File: src/rtl/cube_colors_pkg.sv
// Colour codes and FSM state types shared by the cube-state reader blocks.
package cube_colors_pkg;

    typedef logic [2:0] color_t;

    localparam color_t W       = 3'd0;
    localparam color_t O       = 3'd1;
    localparam color_t G       = 3'd2;
    localparam color_t R       = 3'd3;
    localparam color_t B       = 3'd4;
    localparam color_t Y       = 3'd5;
    localparam color_t INVALID = 3'd7;

    typedef enum logic [1:0] {
        ST_IDLE   = 2'd0,
        ST_SETTLE = 2'd1,
        ST_SAMPLE = 2'd2
    } filt_state_t;

    function automatic logic pair_ok(input color_t a, input color_t b);
        return (a != INVALID) && (b != INVALID);
    endfunction

endpackage

File: src/rtl/color_classify.sv
// Combinational RGB-to-sticker-colour classifier; first matching rule wins.
module color_classify
    import cube_colors_pkg::*;
(
    input  logic [23:0] rgb_i,
    input  logic [7:0]  hi_i,
    input  logic [7:0]  lo_i,
    output color_t      color_o
);

    logic [7:0] r_ch;
    logic [7:0] g_ch;
    logic [7:0] b_ch;
    logic       r_hi;
    logic       g_hi;
    logic       b_hi;
    logic       g_lo;

    assign r_ch = rgb_i[23:16];
    assign g_ch = rgb_i[15:8];
    assign b_ch = rgb_i[7:0];

    assign r_hi = (r_ch >= hi_i);
    assign g_hi = (g_ch >= hi_i);
    assign b_hi = (b_ch >= hi_i);
    assign g_lo = (g_ch >= lo_i);

    always_comb begin
        color_o = INVALID;
        if (r_hi && g_hi && b_hi) begin
            color_o = W;
        end else if (r_hi && g_hi) begin
            color_o = Y;
        end else if (r_hi && g_lo) begin
            color_o = O;
        end else if (r_hi) begin
            color_o = R;
        end else if (g_hi) begin
            color_o = G;
        end else if (b_hi) begin
            color_o = B;
        end
    end

endmodule

File: src/rtl/color_sensor_filter.sv
// Settles after each move, then releases an edge/corner colour pair once it
// has been read identically STABLE_COUNT times in a row; flags a fault on timeout.
module color_sensor_filter
    import cube_colors_pkg::*;
#(
    parameter int         SETTLE_CYCLES   = 50000,
    parameter int         STABLE_COUNT    = 4,
    parameter int         TIMEOUT_SAMPLES = 64,
    parameter logic [7:0] HI              = 8'd160,
    parameter logic [7:0] LO              = 8'd80
) (
    input  logic        clock,
    input  logic        reset_n,
    input  logic        motors_done,
    input  logic        sample_valid,
    input  logic [23:0] edge_rgb,
    input  logic [23:0] corner_rgb,
    output color_t      edge_color_sensor,
    output color_t      corner_color_sensor,
    output logic        color_sensor_stable,
    output logic        sensor_fault
);

    localparam int              SW          = $clog2(SETTLE_CYCLES + 1);
    localparam logic [SW-1:0]   SETTLE_LOAD = SW'(SETTLE_CYCLES);
    localparam logic [SW-1:0]   SETTLE_LAST = SW'(1);
    localparam logic [3:0]      STABLE_LIM  = 4'(STABLE_COUNT);
    localparam logic [7:0]      TIMEOUT_LIM = 8'(TIMEOUT_SAMPLES);

    filt_state_t   state_q;
    logic [SW-1:0] settle_cnt_q;
    logic [3:0]    match_cnt_q;
    logic [3:0]    match_cnt_d;
    logic [7:0]    sample_cnt_q;
    logic [7:0]    sample_cnt_d;
    color_t        prev_edge_q;
    color_t        prev_corner_q;
    color_t        edge_col_q;
    color_t        corner_col_q;
    logic          stable_q;
    logic          fault_q;

    color_t        edge_class;
    color_t        corner_class;
    logic          same_as_prev;
    logic          release_hit;
    logic          timeout_hit;

    color_classify u_edge_classify (
        .rgb_i   (edge_rgb),
        .hi_i    (HI),
        .lo_i    (LO),
        .color_o (edge_class)
    );

    color_classify u_corner_classify (
        .rgb_i   (corner_rgb),
        .hi_i    (HI),
        .lo_i    (LO),
        .color_o (corner_class)
    );

    assign same_as_prev = (edge_class == prev_edge_q) && (corner_class == prev_corner_q);

    always_comb begin
        match_cnt_d = 4'd1;
        if (!pair_ok(edge_class, corner_class)) begin
            match_cnt_d = 4'd0;
        end else if (same_as_prev) begin
            match_cnt_d = match_cnt_q + 4'd1;
        end
    end

    assign sample_cnt_d = sample_cnt_q + 8'd1;
    // Release is checked first so a sample that both releases and times out is a release.
    assign release_hit  = (match_cnt_d == STABLE_LIM);
    assign timeout_hit  = (sample_cnt_d == TIMEOUT_LIM);

    always_ff @(posedge clock or negedge reset_n) begin
        if (!reset_n) begin
            state_q       <= ST_IDLE;
            settle_cnt_q  <= '0;
            match_cnt_q   <= '0;
            sample_cnt_q  <= '0;
            prev_edge_q   <= INVALID;
            prev_corner_q <= INVALID;
            edge_col_q    <= W;
            corner_col_q  <= W;
            stable_q      <= 1'b0;
            fault_q       <= 1'b0;
        end else begin
            stable_q <= 1'b0;
            // A new move always restarts settling, whatever the FSM was doing.
            if (motors_done) begin
                state_q      <= ST_SETTLE;
                settle_cnt_q <= SETTLE_LOAD;
                match_cnt_q  <= '0;
                sample_cnt_q <= '0;
            end else begin
                case (state_q)
                    ST_IDLE: begin
                        state_q <= ST_IDLE;
                    end
                    ST_SETTLE: begin
                        if (settle_cnt_q == SETTLE_LAST) begin
                            state_q       <= ST_SAMPLE;
                            settle_cnt_q  <= '0;
                            match_cnt_q   <= '0;
                            sample_cnt_q  <= '0;
                            prev_edge_q   <= INVALID;
                            prev_corner_q <= INVALID;
                        end else begin
                            settle_cnt_q <= settle_cnt_q - SETTLE_LAST;
                        end
                    end
                    ST_SAMPLE: begin
                        if (sample_valid) begin
                            sample_cnt_q  <= sample_cnt_d;
                            match_cnt_q   <= match_cnt_d;
                            prev_edge_q   <= edge_class;
                            prev_corner_q <= corner_class;
                            if (release_hit) begin
                                edge_col_q   <= edge_class;
                                corner_col_q <= corner_class;
                                stable_q     <= 1'b1;
                                state_q      <= ST_IDLE;
                            end else if (timeout_hit) begin
                                fault_q <= 1'b1;
                                state_q <= ST_IDLE;
                            end
                        end
                    end
                    default: begin
                        state_q <= ST_IDLE;
                    end
                endcase
            end
        end
    end

    assign edge_color_sensor   = edge_col_q;
    assign corner_color_sensor = corner_col_q;
    assign color_sensor_stable = stable_q;
    assign sensor_fault        = fault_q;

endmodule

File: config.mk
export PLATFORM = ihp-sg13g2
export DESIGN_NAME = color_sensor_filter
export DESIGN_NICKNAME = d
export VERILOG_FILES = /design/src/rtl/cube_colors_pkg.sv /design/src/rtl/color_classify.sv /design/src/rtl/color_sensor_filter.sv
export SDC_FILE = /design/constraint.sdc
export NUM_CORES = 1
export LEC_CHECK = 0
export ABC_AREA = 1
export BUFFER_PORTS_ARGS = -buffer_cell sg13g2_buf_2
export CORE_ASPECT_RATIO = 1.1
export CORE_MARGIN = 22
export CORE_UTILIZATION = 45
export CTS_BUF_LIST = sg13g2_buf_2 sg13g2_buf_4 sg13g2_buf_8
export CTS_CLUSTER_DIAMETER = 60
export DETAILED_ROUTE_END_ITERATION = 12
export GPL_TIMING_DRIVEN = 0
export PLACE_DENSITY = 0.69
export SYNTH_ARGS = -nofsm -noshare
export SYNTH_HDL_FRONTEND = slang
export SYNTH_SLANG_ARGS = --single-unit
File: constraint.sdc
create_clock -name clock -period 2.9 [get_ports clock]
set_input_delay 0.87 -clock clock [delete_from_list [all_inputs] [get_ports clock]]
set_output_delay 0.87 -clock clock [all_outputs]
set_load 0.03 [all_outputs]
==> results of run 1 <==
## layout by cell type (no fill, tap or decap), drive strengths merged, types with 14 or more instances in the layout
cell and count:
a21oi 21, nand3 24, inv 46, nand2 66, dfrbpq 44, nor2 33
o21ai 26, buf 54, nor2b 14
## path summary, 6_finish.rpt
path	endpoint	cells past startpoint	from
worst max register to register	prev_edge_q[2]	12	state_q[1]
max in group asynchronous	color_sensor_stable	3	reset_n
min in group asynchronous	sensor_fault	2	reset_n
worst min register to register	sample_cnt_q[2]	2	sample_cnt_q[2]
worst min-delay path	sample_cnt_q[2]	2	sample_cnt_q[2]
worst max-delay path	edge_color_sensor[1]	13	edge_rgb[23]
## sequential cells by signal, indices dropped and copies added, names as in the netlist
name / flops
color_sensor_stable: 1
corner_color_sensor: 3
edge_color_sensor: 3
match_cnt_q: 4
prev_corner_q: 3
prev_edge_q: 3
sample_cnt_q: 8
sensor_fault: 1
settle_cnt_q: 16
state_q: 2
## cell type report
| class | count | area, um^2 |
|---|---|---|
| fillers | 574 | 4690 |
| repair buffers | 42 | 361 |
| plain buffers | 3 | 36.3 |
| clock buffers | 9 | 131 |
| inverters | 42 | 236 |
| flip-flops and latches | 44 | 2160 |
| clock inverters | 4 | 21.8 |
| multi-input cells | 209 | 1920 |
## worst max-delay path, cell delays in order
cell	delay, ps
buf_2	50
nor2b_2	140
nor2_2	80
nand2_1	50
nand2_2	90
xnor2_1	110
nor2_1	100
nand2_2	110
nor2b_2	60
nand2_2	80
buf_4	100
buf_1	140
o21ai_1	120
## metal layers
layer	vias to the layer above	part of all wire	wire [um]
Metal5	-	0.0028	21
Metal1	1105	-	-
Metal2	862	0.58	4330
Metal4	3	0.019	138
Metal3	26	0.39	2910
## power breakdown
part	total [mW]	switching (mW)	internal, mW
clock network	0.256	0.138	0.118
logic	0.162	0.0994	0.0629
registers	0.906	0.0266	0.879
total	1.32	0.264	1.06
## per-stage QoR
stage	util	cell area [um^2]	instances	setup slack [ps]
detailed placement	0.493	4710	340	663
finish	0.509	4860	353	904
global route	0.509	4860	353	737
CTS	0.509	4860	353	905
floorplan	-	4350	298	1050
global placement	0.485	4630	329	845
## kinds of logic (layout without fill, tap and decap cells)
group	after synthesis	count (layout)
simple gates	156	156
compound gates	49	49
buf+inv	45	100
flops	44	44
xor+xnor	4	4
==> flow_summary_export.csv, run 1 <==
group,metric,value,unit
run_status,status,"finished, final reports clean",
critical_path,cp_max_fo,8,
clock_tree,cts_resized,0,
synthesis,synth_cells,298,
synthesis,synth_compound_area_frac,0.105,
clock_tree,cts_buffers,9,
grt,antenna_found_initial,0,
synthesis,synth_xor_area_frac,0.0134,
synthesis,synth_comb_area_leader,"simple AND/OR/NAND/NOR gates",
synthesis,syn-num-nets,350,
grt,gr-usage-all-layers,0.0534,
synthesis,synth_common_cells,"nand2_1 (52), dfrbpq_1 (44), inv_1 (38)",
power_and_ir_drop,p_per_area,272,nW/um^2
sta,skew,6.41,ps
clock_tree,cts_setup_buffers,0,
placement,gp_congestion,0.497,
detailed_routing,first_pass_iters,4,
cells_and_area,nets,403,
die,die_area,20300,um^2
detailed_routing,drt_wl_total,7400,um
synthesis,synth_area_leaders,"dfrbpq_1 (50%), nand2_1 (8.7%), o21ai_1 (5.4%), nand3_1 (5.0%), inv_1 (4.8%)",
grt,gr-usage-metal4,0,
die,io_pins,60,
critical_path,crit_required,2990,ps
synthesis,yosysTopAreaCell,"dfrbpq_1",
synthesis,yosys-mux-area-fraction,0,
grt,metal2_usage,0.148,
sta,post-route-min-period,2000,ps
detailed_routing,post-route-drc-count,0,
sta,fin_crit_sh,0.688,
sta,fin_hold_ws,287,ps
clock_tree,htreeDepth,3,
synthesis,yosys.area_share.simple,0.323,
die,fp.dieH,147,um
synthesis,synth_area,4350,um^2
sta,finalHoldViolCount,0,
die,coreArea,9550,um^2
critical_path,cp-end-kind,"register",
critical_path,reg2reg_slack,1310,ps
grt,metal3_usage,0.0758,
synthesis,yosysMostFrequentCell,"nand2_1",
die,n_tap_cell,0,
synthesis,ys_warn_count,1,
synthesis,ys_types,27,
sta,max_freq,501,MHz
sta,slew_headroom,0.898,
grt,grt_pass1_wl,12200,um
placement,port_buffers,31,
cells_and_area,num_antenna_cells,0,
clock_tree,numClockSinks,44,
die,rows,27,
sta,slew_violations,0,
cells_and_area,area_growth,11.8,%
grt,grt_max_degree,9,
worst_hold_path,hold_class,"register to register",
sta,finalSetupTns,0,ps
sta,final-setup-viol-count,0,
clock_tree,path_clk_slew,40,ps
synthesis,synth_seq_area_share,0.496,
critical_path,critPathKind,"input pin to register",
sta,drv_fanout,0,
critical_path,critPathLaunchType,"input pin",
sta,tightest_slew,256,ps
power_and_ir_drop,ir_worst_vdd,1.96,mV
grt,grt_pass1_vias,2024,
cells_and_area,drive_gt1_frac,0.238,
detailed_routing,dr_total_vias,1996,
clock_tree,cts_root_buf,"buf_4",
grt,grt-busiest-layer,"Metal2",
detailed_routing,wire_per_inst,21.0,um
detailed_routing,drt_iter0_markers,63,
synthesis,synth_seq_cells,44,
grt,overflow,0,
die,die_w,138,um
clock_tree,cts_hold_buffers,0,
clock_tree,cts_tree,"built",
synthesis,synth-main-ff-cell,"dfrbpq_1",
power_and_ir_drop,finalPower,1.32,mW
placement,dp_hpwl,5940,um
detailed_routing,via_per_inst,5.65,
power_and_ir_drop,power.leakage,311,nW
clock_tree,clk_latency,230,ps
detailed_routing,postRouteAntennaNets,0,
clock_tree,cts_buffer_depth,2,
run,cap_violations,0,
sta,rsz0062_at_grt,"no",
die,start_util,0.455,
synthesis,syn_area_per_cell,14.6,um^2
synthesis,yosysTopAreaCellShare,0.496,
critical_path,arrival,2090,ps
(Power assumes the default switching activity.)
==> run 2: changes to the inputs <==
Settings changed: PLACE_DENSITY 0.69 to 0.72.
Clock period 2.9 ns to 1.7 ns, I/O delays scaled along.
==> run 2 against run 1 <==
Largest cell class unchanged; worst setup slack worse by 800 ps; combinational power is 70% higher; count of clock-buffer cells in the layout stayed put; critical path type unchanged; highest routed layer is now Metal4; flip-flop and latch count stayed put; die area stayed put; largest power group unchanged; cell area is 0.49% higher.
==> flow_summary_export.csv, run 2 (synthesis gave the netlist of run 1 again) <==
group,metric,value,unit
detailed_routing,dr_total_vias,2002,
cells_and_area,fin_util,0.511,
detailed_routing,drt_iter0_markers,86,
sta,slew_headroom,0.901,
grt,gr-usage-all-layers,0.0519,
sta,finalHoldViolCount,0,
placement,dp_slack,-170,ps
clock_tree,path_clk_slew,40,ps
sta,skew,9.25,ps
cells_and_area,top_regs,"settle_cnt_q x16, sample_cnt_q x8, match_cnt_q x4",
critical_path,critPathLaunchType,"input pin",
sta,tightest_slew,247,ps
cells_and_area,layout_common_cells,"nand2_1 (52), dfrbpq_1 (44), inv_1 (42)",
critical_path,cp-end-kind,"register",
critical_path,cp_common_cell,"nand2_2",
placement,placed_area,4700,um^2
cells_and_area,mostFrequentLayoutCell,"nand2_1",
clock_tree,cts_hold_buffers,0,
cells_and_area,stdcell_area,4880,um^2
critical_path,critPathKind,"input pin to register",
die,start_util,0.455,
critical_path,crit_required,1790,ps
placement,gp_congestion,0.524,
die,coreArea,9550,um^2
run_status,status,"finished, final reports clean",
cells_and_area,nets,406,
sta,slew_violations,0,
detailed_routing,post-route-drc-count,0,
sta,fin_crit_sh,0.940,
critical_path,slowest_stage,"nor2b_2",
critical_path,max_stage_delay,140,ps
sta,fin_ws,102,ps
critical_path,crit_chain,"buf_2 -> nor2b_2 -> nor2_2 -> nand2_1 -> nand2_2 -> xnor2_1 -> nor2_1 -> nand2_2 -> nor2b_2 -> nand2_2 -> buf_4 -> buf_2 -> o21ai_1",
sta,rsz0062_at_grt,"yes",
clock_tree,numClockSinks,44,
critical_path,cp_max_fo,8,
die,die_area,20300,um^2
power_and_ir_drop,p_per_area,460,nW/um^2
grt,overflow,0,
cells_and_area,drive_gt1_frac,0.239,
grt,grt_pass1_wl,11900,um
clock_tree,cts_buffer_depth,2,
power_and_ir_drop,finalPower,2.25,mW
cells_and_area,top_register,"settle_cnt_q",
placement,dp_hpwl,5880,um
die,die_w,138,um
grt,grt_pass1_vias,2035,
cells_and_area,area_growth,12.4,%
die,fp.dieH,147,um
power_and_ir_drop,power.leakage,308,nW
die,io_pins,60,
detailed_routing,via_per_inst,5.62,
power_and_ir_drop,ir_worst_vdd,3.35,mV
sta,fin_hold_ws,284,ps
clock_tree,clk_latency,230,ps
worst_hold_path,hold_class,"register to register",
detailed_routing,first_pass_iters,7,
grt,antenna_found_initial,0,
sta,final-setup-viol-count,0,
cells_and_area,num_antenna_cells,0,
grt,grt_max_degree,9,
cells_and_area,largest_register_ffs,16,
detailed_routing,drt_wl_total,7270,um
run,cap_violations,0,
sta,post-route-min-period,1600,ps
sta,max_freq,626,MHz
critical_path,arrival,1690,ps
clock_tree,htreeDepth,3,
clock_tree,cts_tree,"built",
clock_tree,cts_buffers,9,
placement,port_buffers,31,
sta,drv_fanout,0,
die,n_tap_cell,0,
detailed_routing,wire_per_inst,20.4,um
die,rows,27,
clock_tree,cts_root_buf,"buf_4",
detailed_routing,postRouteAntennaNets,0,
-- run 2: cell type report --
cell class,instances,area [um^2]
Fill cell,580,4670
Sequential cell,44,2160
Multi-Input combinational cell,209,1920
Timing Repair Buffer,45,385
Inverter,42,236
Clock buffer,9,131
Buffer,3,36.3
Clock inverter,4,21.8
-- run 2: final timing paths --
kind | from | end | slack (ps) | cells past startpoint
worst min-delay path | sensor_fault | sensor_fault | 280 | 1
worst max-delay path | edge_rgb[23] | edge_color_sensor[1] | 100 | 13
worst min register to register | sensor_fault | sensor_fault | 280 | 1
min in group asynchronous | reset_n | settle_cnt_q[7] | 580 | 2
worst max register to register | state_q[1] | prev_corner_q[1] | 200 | 12
max in group asynchronous | reset_n | match_cnt_q[0] | 660 | 3
-- run 2: critical path, delay by kind of cell --
kind	cells	cell delay, ps
AOI/OAI and AO/OA	1	110
and+or+nand+nor	8	690
buffers and inverters	3	270
xor gates and xnor gates	1	110
-- run 2: per-stage QoR --
step                setup TNS (ps)  cells
detailed placement           -1020    339
floorplan                        0    298
CTS                              0    352
finish                           0    356
global placement             -3.21    329
global route                 -29.5    356
-- run 2: repair_timing --
item / 4_1_cts / 5_1_grt
endpoints found under the setup margin: 0 / 8
setup buffers: 0 / 4
hold endpoints to repair: 0 / 0
resized for setup: 0 / 1
-- run 2: routing by layer --
layer / wire, um / track usage / up-vias / share of wire
Metal5: 0 / 0 / - / 0
Metal4: 100 / 0 / 0 / 0.014
Metal3: 2970 / 0.0779 / 31 / 0.41
Metal2: 4200 / 0.138 / 863 / 0.58
Metal1: - / - / 1108 / -
-- run 2: where the power goes --
part	internal, mW	total, mW	switching [mW]
combinational	0.108	0.275	0.167
sequential	1.50	1.54	0.0446
clock	0.201	0.425	0.224
==> run 3: changes to the inputs <==
Settings changed: RECOVER_POWER set to 100.
==> run 3 against run 2 <==
Combinational power hardly changed; power is essentially flat; cell area shrank 0.52%; critical path depth unchanged; critical path type unchanged.
==> flow_summary_export.csv, run 3 (synthesis gave the netlist of run 1 again) <==
group,metric,value,unit
critical_path,slowest_stage,"nor2b_2",
detailed_routing,postRouteAntennaNets,0,
critical_path,critPathLaunchType,"input pin",
cells_and_area,drive_gt1_frac,0.205,
cells_and_area,instances_no_fill,356,
clock_tree,htreeDepth,3,
power_and_ir_drop,power.leakage,307,nW
grt,grt_pass1_wl,11900,um
sta,final-setup-viol-count,0,
clock_tree,cts_hold_buffers,0,
cells_and_area,top_regs,"settle_cnt_q x16, sample_cnt_q x8, match_cnt_q x4",
grt,grt_max_degree,9,
cells_and_area,largest_register_ffs,16,
placement,dp_hpwl,5880,um
detailed_routing,first_pass_iters,4,
clock_tree,cts_root_buf,"buf_4",
detailed_routing,post-route-drc-count,0,
sta,slew_headroom,0.900,
clock_tree,path_clk_slew,40,ps
sta,fin_crit_sh,0.939,
grt,overflow,0,
clock_tree,cts_buffer_depth,2,
critical_path,crit_required,1790,ps
cells_and_area,multiInputGateArea,1910,um^2
die,start_util,0.455,
detailed_routing,drt_wl_total,7260,um
cells_and_area,nets,406,
cells_and_area,top_register,"settle_cnt_q",
power_and_ir_drop,finalPower,2.25,mW
critical_path,critPathKind,"input pin to register",
critical_path,crit_end,"edge_color_sensor[1]",
critical_path,worstSetupStartpoint,"edge_rgb[23]",
clock_tree,numClockSinks,44,
power_and_ir_drop,ir_worst_vdd,4.64,mV
sta,finalHoldViolCount,0,
clock_tree,clk_latency,230,ps
clock_tree,cts_tree,"built",
placement,place_inst,339,
critical_path,ff2ff_path_depth,12,
sta,rsz0062_at_grt,"yes",
cells_and_area,ff_latch_area,2160,um^2
sta,skew,9.14,ps
critical_path,cp_common_cell,"nand2_2",
run_status,status,"finished, final reports clean",
critical_path,r2r_end,"prev_corner_q[1]",
die,fp.dieH,147,um
critical_path,arrival,1690,ps
critical_path,r2r_start,"state_q[1]",
grt,gr-usage-all-layers,0.0519,
run,cap_violations,0,
grt,grt_pass1_vias,2035,
sta,post-route-min-period,1600,ps
sta,max_freq,627,MHz
critical_path,crit_chain,"buf_2 -> nor2b_2 -> nor2_2 -> nand2_1 -> nand2_2 -> xnor2_1 -> nor2_1 -> nand2_2 -> nor2b_2 -> nand2_2 -> buf_4 -> buf_2 -> o21ai_1",
sta,tightest_slew,250,ps
die,die_area,20300,um^2
cells_and_area,area_growth,11.8,%
cells_and_area,layout_common_cells,"nand2_1 (52), dfrbpq_1 (44), inv_1 (43)",
critical_path,reg2reg_slack,220,ps
die,io_pins,60,
critical_path,cp-end-kind,"register",
worst_hold_path,hold_class,"register to register",
sta,drv_fanout,0,
placement,gp_congestion,0.524,
clock_tree,cts_buffers,9,
sta,slew_violations,0,
grt,antenna_found_initial,0,
detailed_routing,drt_iter0_markers,80,
critical_path,max_stage_delay,140,ps
cells_and_area,fillers,588,
detailed_routing,via_per_inst,5.60,
die,n_tap_cell,0,
power_and_ir_drop,p_per_area,462,nW/um^2
cells_and_area,num_antenna_cells,0,
detailed_routing,dr_total_vias,1994,
die,rows,27,
die,coreArea,9550,um^2
detailed_routing,wire_per_inst,20.4,um
critical_path,cp_max_fo,8,
worst_hold_path,holdCritStartpoint,"sensor_fault",
placement,port_buffers,31,
sta,finalSetupTns,0,ps
die,die_w,138,um
cells_and_area,mostFrequentLayoutCell,"nand2_1",
==> run 3: report_power, final <==
group,switching [mW],internal (mW),total (mW)
clock network,0.225,0.201,0.426
registers,0.0440,1.50,1.54
logic,0.167,0.107,0.275
==> run 3: how the worst min path moves through the flow <==
stage               slack (ps)                   end  depth (start not counted)
floorplan                  260       sample_cnt_q[2]                          2
global placement           270          sensor_fault                          1
detailed placement         270       sample_cnt_q[2]                          2
CTS                        290       sample_cnt_q[2]                          2
global route               310  edge_color_sensor[0]                          2
finish                     280          sensor_fault                          1
==> run 3: cell type report <==
| type | count | share of cell area |
|---|---|---|
| Clock inverter | 4 | 0.00448 |
| Sequential cell | 44 | 0.444 |
| Clock buffer | 9 | 0.0269 |
| Buffer | 3 | 0.00747 |
| Multi-Input combinational cell | 209 | 0.394 |
| Timing Repair Buffer | 45 | 0.0758 |
| Inverter | 42 | 0.0482 |
==> run 3: what timing repair did <==
action / CTS / global route
setup endpoints to repair: 0 / 8
setup buffers: 0 / 4
gates resized for setup: 0 / 1
==> run 3: through the flow <==
stage | cell area (um^2) | utilization | setup WS, ps | hold WS (ps)
after CTS | 4850 | 0.508 | 65.0 | 285
after detailed placement | 4700 | 0.492 | -170 | 275
after floorplan | 4350 | - | 211 | 260
after global routing | 4860 | 0.509 | -27.5 | 308
final | 4860 | 0.509 | 104 | 282
after global placement | 4630 | 0.485 | -2.51 | 272
==> run 3: per-layer routing <==
layer / wire length (um) / track usage / share of wire
Metal4: 43 / 0 / 0.0059
Metal3: 2960 / 0.0779 / 0.41
Metal5: 0 / 0 / 0
Metal2: 4270 / 0.138 / 0.59
==> run 3: worst max-delay path, delay by kind of cell <==
family,cells,cell delay (ps)
and+or+nand+nor,8,690
AOI/OAI and AO/OA,1,110
buffers and inverters,3,260
xor gates and xnor gates,1,110
